**src/rtl/fetch_sequencer.sv**
```systemverilog
// Fetch/execute sequencer: opcode + 0..MAX_OPERANDS operand fetch, then microstep walk until last_step/halt.
// Latency: 4 cycles per fetched byte plus one per memory wait cycle; strobes are Moore decodes of registered state.
// Backpressure: mem_ready stalls S_READ_BYTE; optional SINGLE_STEP_EN adds step_req to gate execute progress.
module fetch_sequencer #(
    parameter int MAX_OPERANDS = 2,
    parameter int MS_COUNT     = 8,
    parameter int MS_W         = $clog2(MS_COUNT),
    parameter int IDX_W        = $clog2(MAX_OPERANDS + 1)
) (
    input  logic                    clk,
    input  logic                    reset,
    input  logic                    mem_ready,
    input  logic [IDX_W:0]          operand_count,
    input  logic                    last_step,
    input  logic                    halt,
`ifdef SINGLE_STEP_EN
    input  logic                    step_req,
`endif
    output logic [2:0]              state,
    output logic                    load_origin,
    output logic                    load_mar_pc,
    output logic                    mem_rd,
    output logic                    load_ir,
    output logic [MAX_OPERANDS-1:0] load_operand,
    output logic                    pc_enable,
    output logic                    exec_en,
    output logic [MS_W-1:0]         microstep,
    output logic                    halted,
    output logic                    ucode_err
);

    typedef enum logic [2:0] {
        S_RESET          = 3'd0,
        S_INIT           = 3'd1,
        S_LATCH_ADDR     = 3'd2,
        S_READ_BYTE      = 3'd3,
        S_LATCH_BYTE     = 3'd4,
        S_CHK_MORE_BYTES = 3'd5,
        S_EXECUTE        = 3'd6,
        S_HALT           = 3'd7
    } fsm_state_t;

    fsm_state_t       cur_state;
    fsm_state_t       nxt_state;
    logic [IDX_W-1:0] byte_idx;
    logic [MS_W-1:0]  ms_q;
    logic             err_q;
    logic             advance;
    logic             clamp;
    logic [IDX_W:0]   eff_count;
    logic             more_bytes;
    logic             ms_last;

`ifdef SINGLE_STEP_EN
    assign advance = step_req;
`else
    assign advance = 1'b1;
`endif

    // Decoder may request more operands than the datapath holds; fetch only what fits and flag it.
    assign clamp      = operand_count > (IDX_W+1)'(MAX_OPERANDS);
    assign eff_count  = clamp ? (IDX_W+1)'(MAX_OPERANDS) : operand_count;
    assign more_bytes = {1'b0, byte_idx} < eff_count;
    assign ms_last    = ms_q == MS_W'(MS_COUNT - 1);

    always_ff @(posedge clk or posedge reset) begin
        if (reset) begin
            cur_state <= S_RESET;
            byte_idx  <= '0;
            ms_q      <= '0;
            err_q     <= 1'b0;
        end else begin
            cur_state <= nxt_state;
            case (cur_state)
                S_INIT: begin
                    byte_idx <= '0;
                    ms_q     <= '0;
                end
                S_CHK_MORE_BYTES: begin
                    if (clamp)
                        err_q <= 1'b1;
                    if (more_bytes)
                        byte_idx <= byte_idx + IDX_W'(1);
                    else
                        ms_q <= '0;
                end
                S_EXECUTE: begin
                    // Running off the end of the microstep space forces a return rather than wrapping.
                    if (advance && !halt && !last_step) begin
                        if (ms_last)
                            err_q <= 1'b1;
                        else
                            ms_q <= ms_q + MS_W'(1);
                    end
                end
                default: ;
            endcase
        end
    end

    always_comb begin
        nxt_state = cur_state;
        case (cur_state)
            S_RESET:          nxt_state = S_INIT;
            S_INIT:           nxt_state = S_LATCH_ADDR;
            S_LATCH_ADDR:     nxt_state = S_READ_BYTE;
            S_READ_BYTE:      nxt_state = mem_ready ? S_LATCH_BYTE : S_READ_BYTE;
            S_LATCH_BYTE:     nxt_state = S_CHK_MORE_BYTES;
            S_CHK_MORE_BYTES: nxt_state = more_bytes ? S_LATCH_ADDR : S_EXECUTE;
            S_EXECUTE: begin
                if (advance) begin
                    if (halt)
                        nxt_state = S_HALT;
                    else if (last_step || ms_last)
                        nxt_state = S_INIT;
                end
            end
            S_HALT:           nxt_state = S_HALT;
            default:          nxt_state = S_RESET;
        endcase
    end

    always_comb begin
        load_origin  = (cur_state == S_RESET);
        load_mar_pc  = (cur_state == S_LATCH_ADDR);
        mem_rd       = (cur_state == S_READ_BYTE);
        pc_enable    = (cur_state == S_LATCH_BYTE);
        load_ir      = (cur_state == S_LATCH_BYTE) && (byte_idx == '0);
        load_operand = '0;
        for (int k = 0; k < MAX_OPERANDS; k++) begin
            if ((cur_state == S_LATCH_BYTE) && (int'(byte_idx) == k + 1))
                load_operand[k] = 1'b1;
        end
        exec_en      = (cur_state == S_EXECUTE) && advance;
        halted       = (cur_state == S_HALT);
    end

    assign state     = cur_state;
    assign microstep = ms_q;
    assign ucode_err = err_q;

endmodule

```
**config.mk**
```make
export PLATFORM = asap7
export DESIGN_NAME = fetch_sequencer
export DESIGN_NICKNAME = d
export VERILOG_FILES = /design/src/rtl/fetch_sequencer.sv
export SDC_FILE = /design/constraint.sdc
export NUM_CORES = 1
export LEC_CHECK = 0
export BUFFER_PORTS_ARGS = -buffer_cell BUFx2_ASAP7_75t_R
export CAP_MARGIN = 20
export CORE_MARGIN = 1.2
export CORE_UTILIZATION = 45
export CORNER = TC
export CTS_BUF_LIST = BUFx8_ASAP7_75t_R
export DETAILED_ROUTE_END_ITERATION = 12
export PLACE_DENSITY_LB_ADDON = 0.1
export SLEW_MARGIN = 20
export SYNTH_ARGS = -nofsm -noshare
export SYNTH_HDL_FRONTEND = slang
export SYNTH_SLANG_ARGS = --single-unit
```
**constraint.sdc**
```tcl
# times in ps, capacitances in fF
create_clock -name clk -period 489 [get_ports clk]
set_input_delay 97.8 -clock clk [delete_from_list [all_inputs] [get_ports clk]]
set_output_delay 97.8 -clock clk [all_outputs]
set_load 1 [all_outputs]
```
==> run summary, run 1 <==
===============================================================================
Initial cell density of the core                                          47.6%
Iteration-0 DRC Markers                                                      53
Post-Synthesis Cells                                                         77
Worst-Margin Slew                                                       92.1 ps
Share of the synthesized area in the top cell type                        33.2%
Final setup violation count                                                   0
Total count of max-transition violations in the final report                  0
Avg Inst Size Synth                                                   0.133 um2
DRC errors left                                                               0
Area added between synthesis and finish                                   28.0%
Total placed instance area                                             12.6 um2
Number of CTS-inserted buffers                                                3
Average detailed-routed wire length per instance                        1.45 um
DIE AREA                                                               51.5 um2
Worst Reg2Reg Path Length in Cells                                            4
Critical path launch point type                                       flip-flop
Syn Std Cell Area                                                      10.3 um2
Placer Congestion                                                         0.481
1st-pass router iterations                                                    3
Capturing element type of the critical path                         output port
Required time of the worst setup path                                    391 ps
Leakage                                                                 9.57 nW
Number of global-route vias before repair                                   814
Remaining max-slew budget at the tightest pin                             71.2%
Post-synthesis sequential element count                                       9
Num Clock Sinks                                                               9
Largest net degree at the start of global routing                            12
Class of the tightest hold or removal check                        input port to asynchronous set/reset pin
Final cell count without fillers                                            140
Die span in y                                                           7.18 um
Final total negative setup slack                                           0 ps
CTS clk-pin slew, worst paths                                             11 ps
Final routed wirelength across all metal layers                          203 um
H-tree levels                                                                 1
Largest stage delay on the critical path                                  84 ps
Max FO, Critical Path                                                         9
Status                                                             finished clean
Post-CTS Resized                                                              0
Placed Cells                                                                136
Total global routing track utilization                                    5.29%
Data arrival time of the critical path                                   241 ps
Leading cell type in the layout, fill and taps excluded            BUFx2_ASAP7_75t_R
Cell at the root of the clock tree                                 BUFx8_ASAP7_75t_R
CTS Buffer Depth                                                              2
Worst path slowest cell                                            DFFASRHQNx1_ASAP7_75t_R
Number of different library cells in the post-synthesis netlist              31
First-pass GRT wire length                                               338 um
Worst vdd rail ir drop                                                  3.60 mV
TritonCTS clock tree                                                       done
Placeable core region                                                  21.6 um2
Cell-by-cell listing of the critical path                          INVx3, AND3x1, AND3x1, BUFx2
Startpoint-to-endpoint class of the critical path                  flip-flop to output port
Count of buffers inserted at the top-level ports                             23
Width of the chip                                                       7.18 um
R2R setup slack                                                          230 ps
Highest attainable clock frequency                                     2.95 GHz
Number of violations of the max-capacitance limit                             0
Filler Cell Count                                                           133
Finished layout cell area                                              13.1 um2
Clock Skews                                                            0.854 ps
Number of inserted diodes                                                     0
Antenna Nets Post-Route                                                       0
Total vias in the final route                                               800
Insertion delay to the later sink of the worst-skew pair                  42 ps
Ratio of final minimum period to clock period                             69.2%
DP Wirelength                                                            161 um
Worst reg2reg path endpoint                                        microstep[1]
YS warnings                                                                   1
Global route overflow                                                         0
Final design utilization                                                  60.9%
RSZ-0062 raised after global routing                                      false
Final nets                                                                  115
Most Frequent Cell on Critical Path                                AND3x1_ASAP7_75t_R
I/O Pins                                                                     24
Number of endpoints with negative hold slack in the final report              0
R2R Path Start                                                      byte_idx[0]
Number of hold buffers added after cts                                        0
Post-CTS setup-driven buffer insertion count                                  0
Fraction of layout instances using a drive strength above 1               43.4%
Commonest cells after routing, fill and taps aside                 BUFx2_ASAP7_75t_R, INVx1_ASAP7_75t_R, AND3x1_ASAP7_75t_R, DFFASRHQNx1_ASAP7_75t_R, TIEHIx1_ASAP7_75t_R
Synth area leader                                                  DFFASRHQNx1_ASAP7_75t_R
Final period demand of the worst path                                    339 ps
Number of standard-cell rows in the floorplan                                17
PwrDens                                                            12100 nW/um2
Avg Vias per Cell                                                          5.71
Top area cells in the synthesized netlist                          DFFASRHQNx1_ASAP7_75t_R, AND3x1_ASAP7_75t_R, AO211x2_ASAP7_75t_R
Sequential area share after synthesis                                     33.2%
===============================================================================
==> worst max-delay path, delay by kind of cell (launching register included) <==
kind | cells | cell delay [ps]
buffers and inverters | 2 | 48
AND/OR/NAND/NOR | 2 | 65
flip-flops | 1 | 84
==> kinds of logic (layout without fill, tap and decap cells) <==
kind of cell	count (synthesis)	in the layout	synth area share (%)
AO/OA/AOI/OAI	20	20	25.9
flip-flops	9	9	33.2
other	1	9	0.426
AND/OR/NAND/NOR	29	29	27.7
buffers and inverters	18	39	12.8
==> metal layers <==
metal / up-vias / GRT usage [%] / wire length [um]
M3: 26 / 10.9 / 103
M6: 0 / 0 / 0
M2: 439 / 10.3 / 77
M5: 0 / 2.89 / 13
M4: 20 / 1.82 / 9
M1: 315 / - / -
M7: - / 0 / 0
==> power breakdown <==
| part | switching, W | leakage (nW) | internal [W] |
|---|---|---|---|
| clock | 0.00000851 | 0.742 | 0.0000211 |
| combinational | 0.0000357 | 7.28 | 0.0000396 |
| sequential | 0.0000196 | 1.55 | 0.0000338 |
==> flip-flops by register name, summed over array words and instances, names as in the netlist <==
register,count
ucode_err,1
state,3
microstep,3
byte_idx,2
==> synthesized netlist by cell type <==
library cell / n
AOI21x1_ASAP7_75t_R: 2
AO221x2_ASAP7_75t_R: 2
OA211x2_ASAP7_75t_R: 1
BUFx4f_ASAP7_75t_R: 1
AO22x1_ASAP7_75t_R: 1
OR2x2_ASAP7_75t_R: 1
AND2x2_ASAP7_75t_R: 2
BUFx3_ASAP7_75t_R: 1
INVx2_ASAP7_75t_R: 1
BUFx6f_ASAP7_75t_R: 3
BUFx2_ASAP7_75t_R: 1
INVx3_ASAP7_75t_R: 2
AO21x1_ASAP7_75t_R: 4
AO211x2_ASAP7_75t_R: 3
AND4x2_ASAP7_75t_R: 1
OR2x4_ASAP7_75t_R: 1
NOR2x1_ASAP7_75t_R: 3
DFFASRHQNx1_ASAP7_75t_R: 9
OAI21x1_ASAP7_75t_R: 1
AND2x6_ASAP7_75t_R: 1
NAND2x1_ASAP7_75t_R: 3
NOR3x1_ASAP7_75t_R: 1
AND4x1_ASAP7_75t_R: 2
OR3x1_ASAP7_75t_R: 2
OA21x2_ASAP7_75t_R: 5
INVx1_ASAP7_75t_R: 9
OR4x1_ASAP7_75t_R: 2
AND5x1_ASAP7_75t_R: 1
TIEHIx1_ASAP7_75t_R: 1
AOI211x1_ASAP7_75t_R: 1
AND3x1_ASAP7_75t_R: 9
==> stage by stage <==
step | hold WS, ps | worst slack (ps) | total power (W)
2_1_floorplan | 77.0 | 222 | 0.000120
3_3_place_gp | 75.2 | 201 | 0.000129
3_5_place_dp | 75.9 | 197 | 0.000129
4_1_cts | 73.7 | 151 | 0.000159
5_1_grt | 75.1 | 142 | 0.000166
6_report | 72.5 | 150 | 0.000158
==> final cells by class <==
type / count / area, um2 / share of cell area [%]
multi-input cells: 49 / 5.50 / 41.8
flip-flops and latches: 9 / 3.41 / 26.0
repair buffers: 23 / 1.68 / 12.8
well taps: 34 / 0.991 / 7.55
inverters: 12 / 0.598 / 4.55
clock buffers: 3 / 0.525 / 4.00
tie cells: 9 / 0.394 / 3.00
clock inverters: 1 / 0.0437 / 0.333
==> how the worst max path moves through the flow <==
stage             start  depth (start not counted)              end
2_1_floorplan  state[2]                          5          load_ir
3_3_place_gp   state[2]                          4  load_operand[1]
3_5_place_dp   state[2]                          4  load_operand[0]
4_1_cts        state[2]                          4  load_operand[0]
5_1_grt        state[2]                          4          load_ir
6_report       state[2]                          4  load_operand[0]
(Power assumes the default switching activity.)
==> inputs of run 2 (changes only) <==
Clock period 489 ps to 320 ps, I/O delays scaled along.
==> run summary, run 2 (synthesis results as in run 1) <==
===============================================================================
Class of the tightest hold or removal check                        input port to asynchronous set/reset pin
Share of total power consumed by net switching                            40.2%   -0.13 points
Largest net degree at the start of global routing                            12   unchanged
Leading cell type in the layout, fill and taps excluded            BUFx2_ASAP7_75t_R
Clk pwr share                                                             18.6%   about the same
Area added between synthesis and finish                                   28.8%
Reg power frac                                                            31.7%   -2.1 points
Highest attainable clock frequency                                     3.28 GHz
Required time of the worst setup path                                    256 ps   -135 ps
Ratio of final minimum period to clock period                             95.4%
Commonest cells after routing, fill and taps aside                 BUFx2_ASAP7_75t_R, INVx1_ASAP7_75t_R, AND3x1_ASAP7_75t_R, DFFASRHQNx1_ASAP7_75t_R, TIEHIx1_ASAP7_75t_R
Total net switching power                                           0.0000985 W   +54%
Insertion delay to the later sink of the worst-skew pair                  42 ps   about the same
Number of hold buffers added after cts                                        0   unchanged
Number of standard-cell rows in the floorplan                                17   unchanged
Total power of the final layout                                      0.000245 W   +55%
Worst vdd rail ir drop                                                  5.64 mV   +56%
R2R setup slack                                                           70 ps   -160 ps
DIE AREA                                                               51.5 um2   unchanged
Number of CTS-inserted buffers                                                3   unchanged
Share of power burned in combinational logic                              49.7%   +2.1 points
Initial cell density of the core                                          47.6%   unchanged
H-tree levels                                                                 1   unchanged
Num Clock Sinks                                                               9   unchanged
Post-CTS setup-driven buffer insertion count                                  0   unchanged
Total count of max-transition violations in the final report                  0   unchanged
DP Wirelength                                                            169 um   +5.2%
CTS clk-pin slew, worst paths                                             11 ps   about the same
Clock Skews                                                             1.01 ps   +0.154 ps
Number of endpoints with negative hold slack in the final report              0   unchanged
Average detailed-routed wire length per instance                        1.52 um   +4.7%
Max FO, Critical Path                                                         9   unchanged
Critical path launch point type                                       flip-flop
Fraction of layout instances using a drive strength above 1               43.9%   +0.53 points
I/O Pins                                                                     24   unchanged
Internal Pwr Total                                                   0.000147 W   +55%
Final routed wirelength across all metal layers                          214 um   +5.4%
Leakage                                                                 9.68 nW   +1.1%
RSZ-0062 raised after global routing                                      false
Startpoint-to-endpoint class of the critical path                  flip-flop to output port
CTS Buffer Depth                                                              2   unchanged
Number of inserted diodes                                                     0   unchanged
DRC errors left                                                               0   unchanged
Number of global-route vias before repair                                   765   -6.0%
M3 Usage GRT                                                              9.91%   -0.95 points
1st-pass router iterations                                                    2   -1
Count of buffers inserted at the top-level ports                             23   unchanged
Placer Congestion                                                         0.475   -1.2%
Final total negative setup slack                                           0 ps   unchanged
Placed Cells                                                                137   +0.74%
Antenna Nets Post-Route                                                       0   unchanged
Capturing element type of the critical path                         output port
M4 demand-to-capacity share in global routing                             2.15%   +0.33 points
First-pass GRT wire length                                               340 um   +0.59%
Final period demand of the worst path                                    305 ps
Status                                                             finished clean
Layer carrying the most global-route usage                                   M2
Filler Cell Count                                                           135   +1.5%
Remaining max-slew budget at the tightest pin                             72.4%   +1.2 points
PwrDens                                                            18500 nW/um2   +54%
Data arrival time of the critical path                                   241 ps   about the same
Cell at the root of the clock tree                                 BUFx8_ASAP7_75t_R
Placeable core region                                                  21.6 um2   unchanged
M2 track demand over resource in global routing                           10.7%   +0.44 points
Die span in y                                                           7.18 um   unchanged
Global route overflow                                                         0   unchanged
Post-CTS Resized                                                              0   unchanged
Final cell count without fillers                                            141   +0.71%
Iteration-0 DRC Markers                                                      12   -77%
TritonCTS clock tree                                                       done
Total vias in the final route                                               838   +4.8%
Worst-Margin Slew                                                       88.3 ps   -3.73 ps
Width of the chip                                                       7.18 um   unchanged
Avg Vias per Cell                                                          5.94   +4.0%
Final nets                                                                  116   +0.87%
Number of violations of the max-capacitance limit                             0   unchanged
Final setup violation count                                                   0   unchanged
Total global routing track utilization                                    5.30%   +0.014 points
===============================================================================
## run 2: cell types whose count changed in the layout (fill, tap and decap cells not counted)
cell,change
BUFx3_ASAP7_75t_R,+1
## run 2: final timing paths
path / startpoint / to / cells after the start
max in group asynchronous: reset / state[0] / 2
max reg2reg: state[0] / microstep[1] / 4
max: state[2] / load_ir / 4
min in group clk: mem_ready / state[1] / 3
min: reset / byte_idx[0] / 2
min reg2reg: ucode_err / ucode_err / 2
## run 2: per-stage QoR
stage               hold slack [ps]  util (%)  setup WS [ps]  area, um2
detailed placement             78.4      58.7           62.3       12.7
CTS                            39.4      61.3           16.6       13.2
finish                         39.1      61.3           14.8       13.2
global route                   40.4      61.3           8.54       13.2
floorplan                      61.6         -           87.1       10.6
global placement               75.3      58.7           66.2       12.7
## run 2: power groups by stage
stage	logic [W]	registers, W	clock network [W]
2_1_floorplan	0.000121	0.0000620	0
3_3_place_gp	0.000121	0.0000782	0
3_5_place_dp	0.000122	0.0000786	0
4_1_cts	0.000123	0.0000779	0.0000461
5_1_grt	0.000129	0.0000800	0.0000474
6_report	0.000122	0.0000778	0.0000455
## run 2: per-layer routing
layer | part of all wire, % | vias up | wire length (um)
M4 | 7.5 | 18 | 16
M3 | 49 | 54 | 105
M2 | 36 | 449 | 77
M5 | 7.0 | 0 | 15
M1 | - | 317 | -
M7 | 0 | - | 0
M6 | 0 | 0 | 0
## run 2: area by class of cell
type / instances / area [um2] / area share (%)
inverters: 12 / 0.598 / 4.52
clock buffers: 3 / 0.525 / 3.97
multi-input cells: 49 / 5.50 / 41.6
flip-flops and latches: 9 / 3.41 / 25.8
repair buffers: 24 / 1.76 / 13.3
clock inverters: 1 / 0.0437 / 0.331
tie cells: 9 / 0.394 / 2.98
well taps: 34 / 0.991 / 7.50
## run 2: worst max-delay path, stage by stage (launching register included)
cell and delay [ps]:
DFFASRHQNx1_ASAP7_75t_R 84, INVx3_ASAP7_75t_R 29, AND3x1_ASAP7_75t_R 39, AND3x1_ASAP7_75t_R 27, BUFx2_ASAP7_75t_R 19
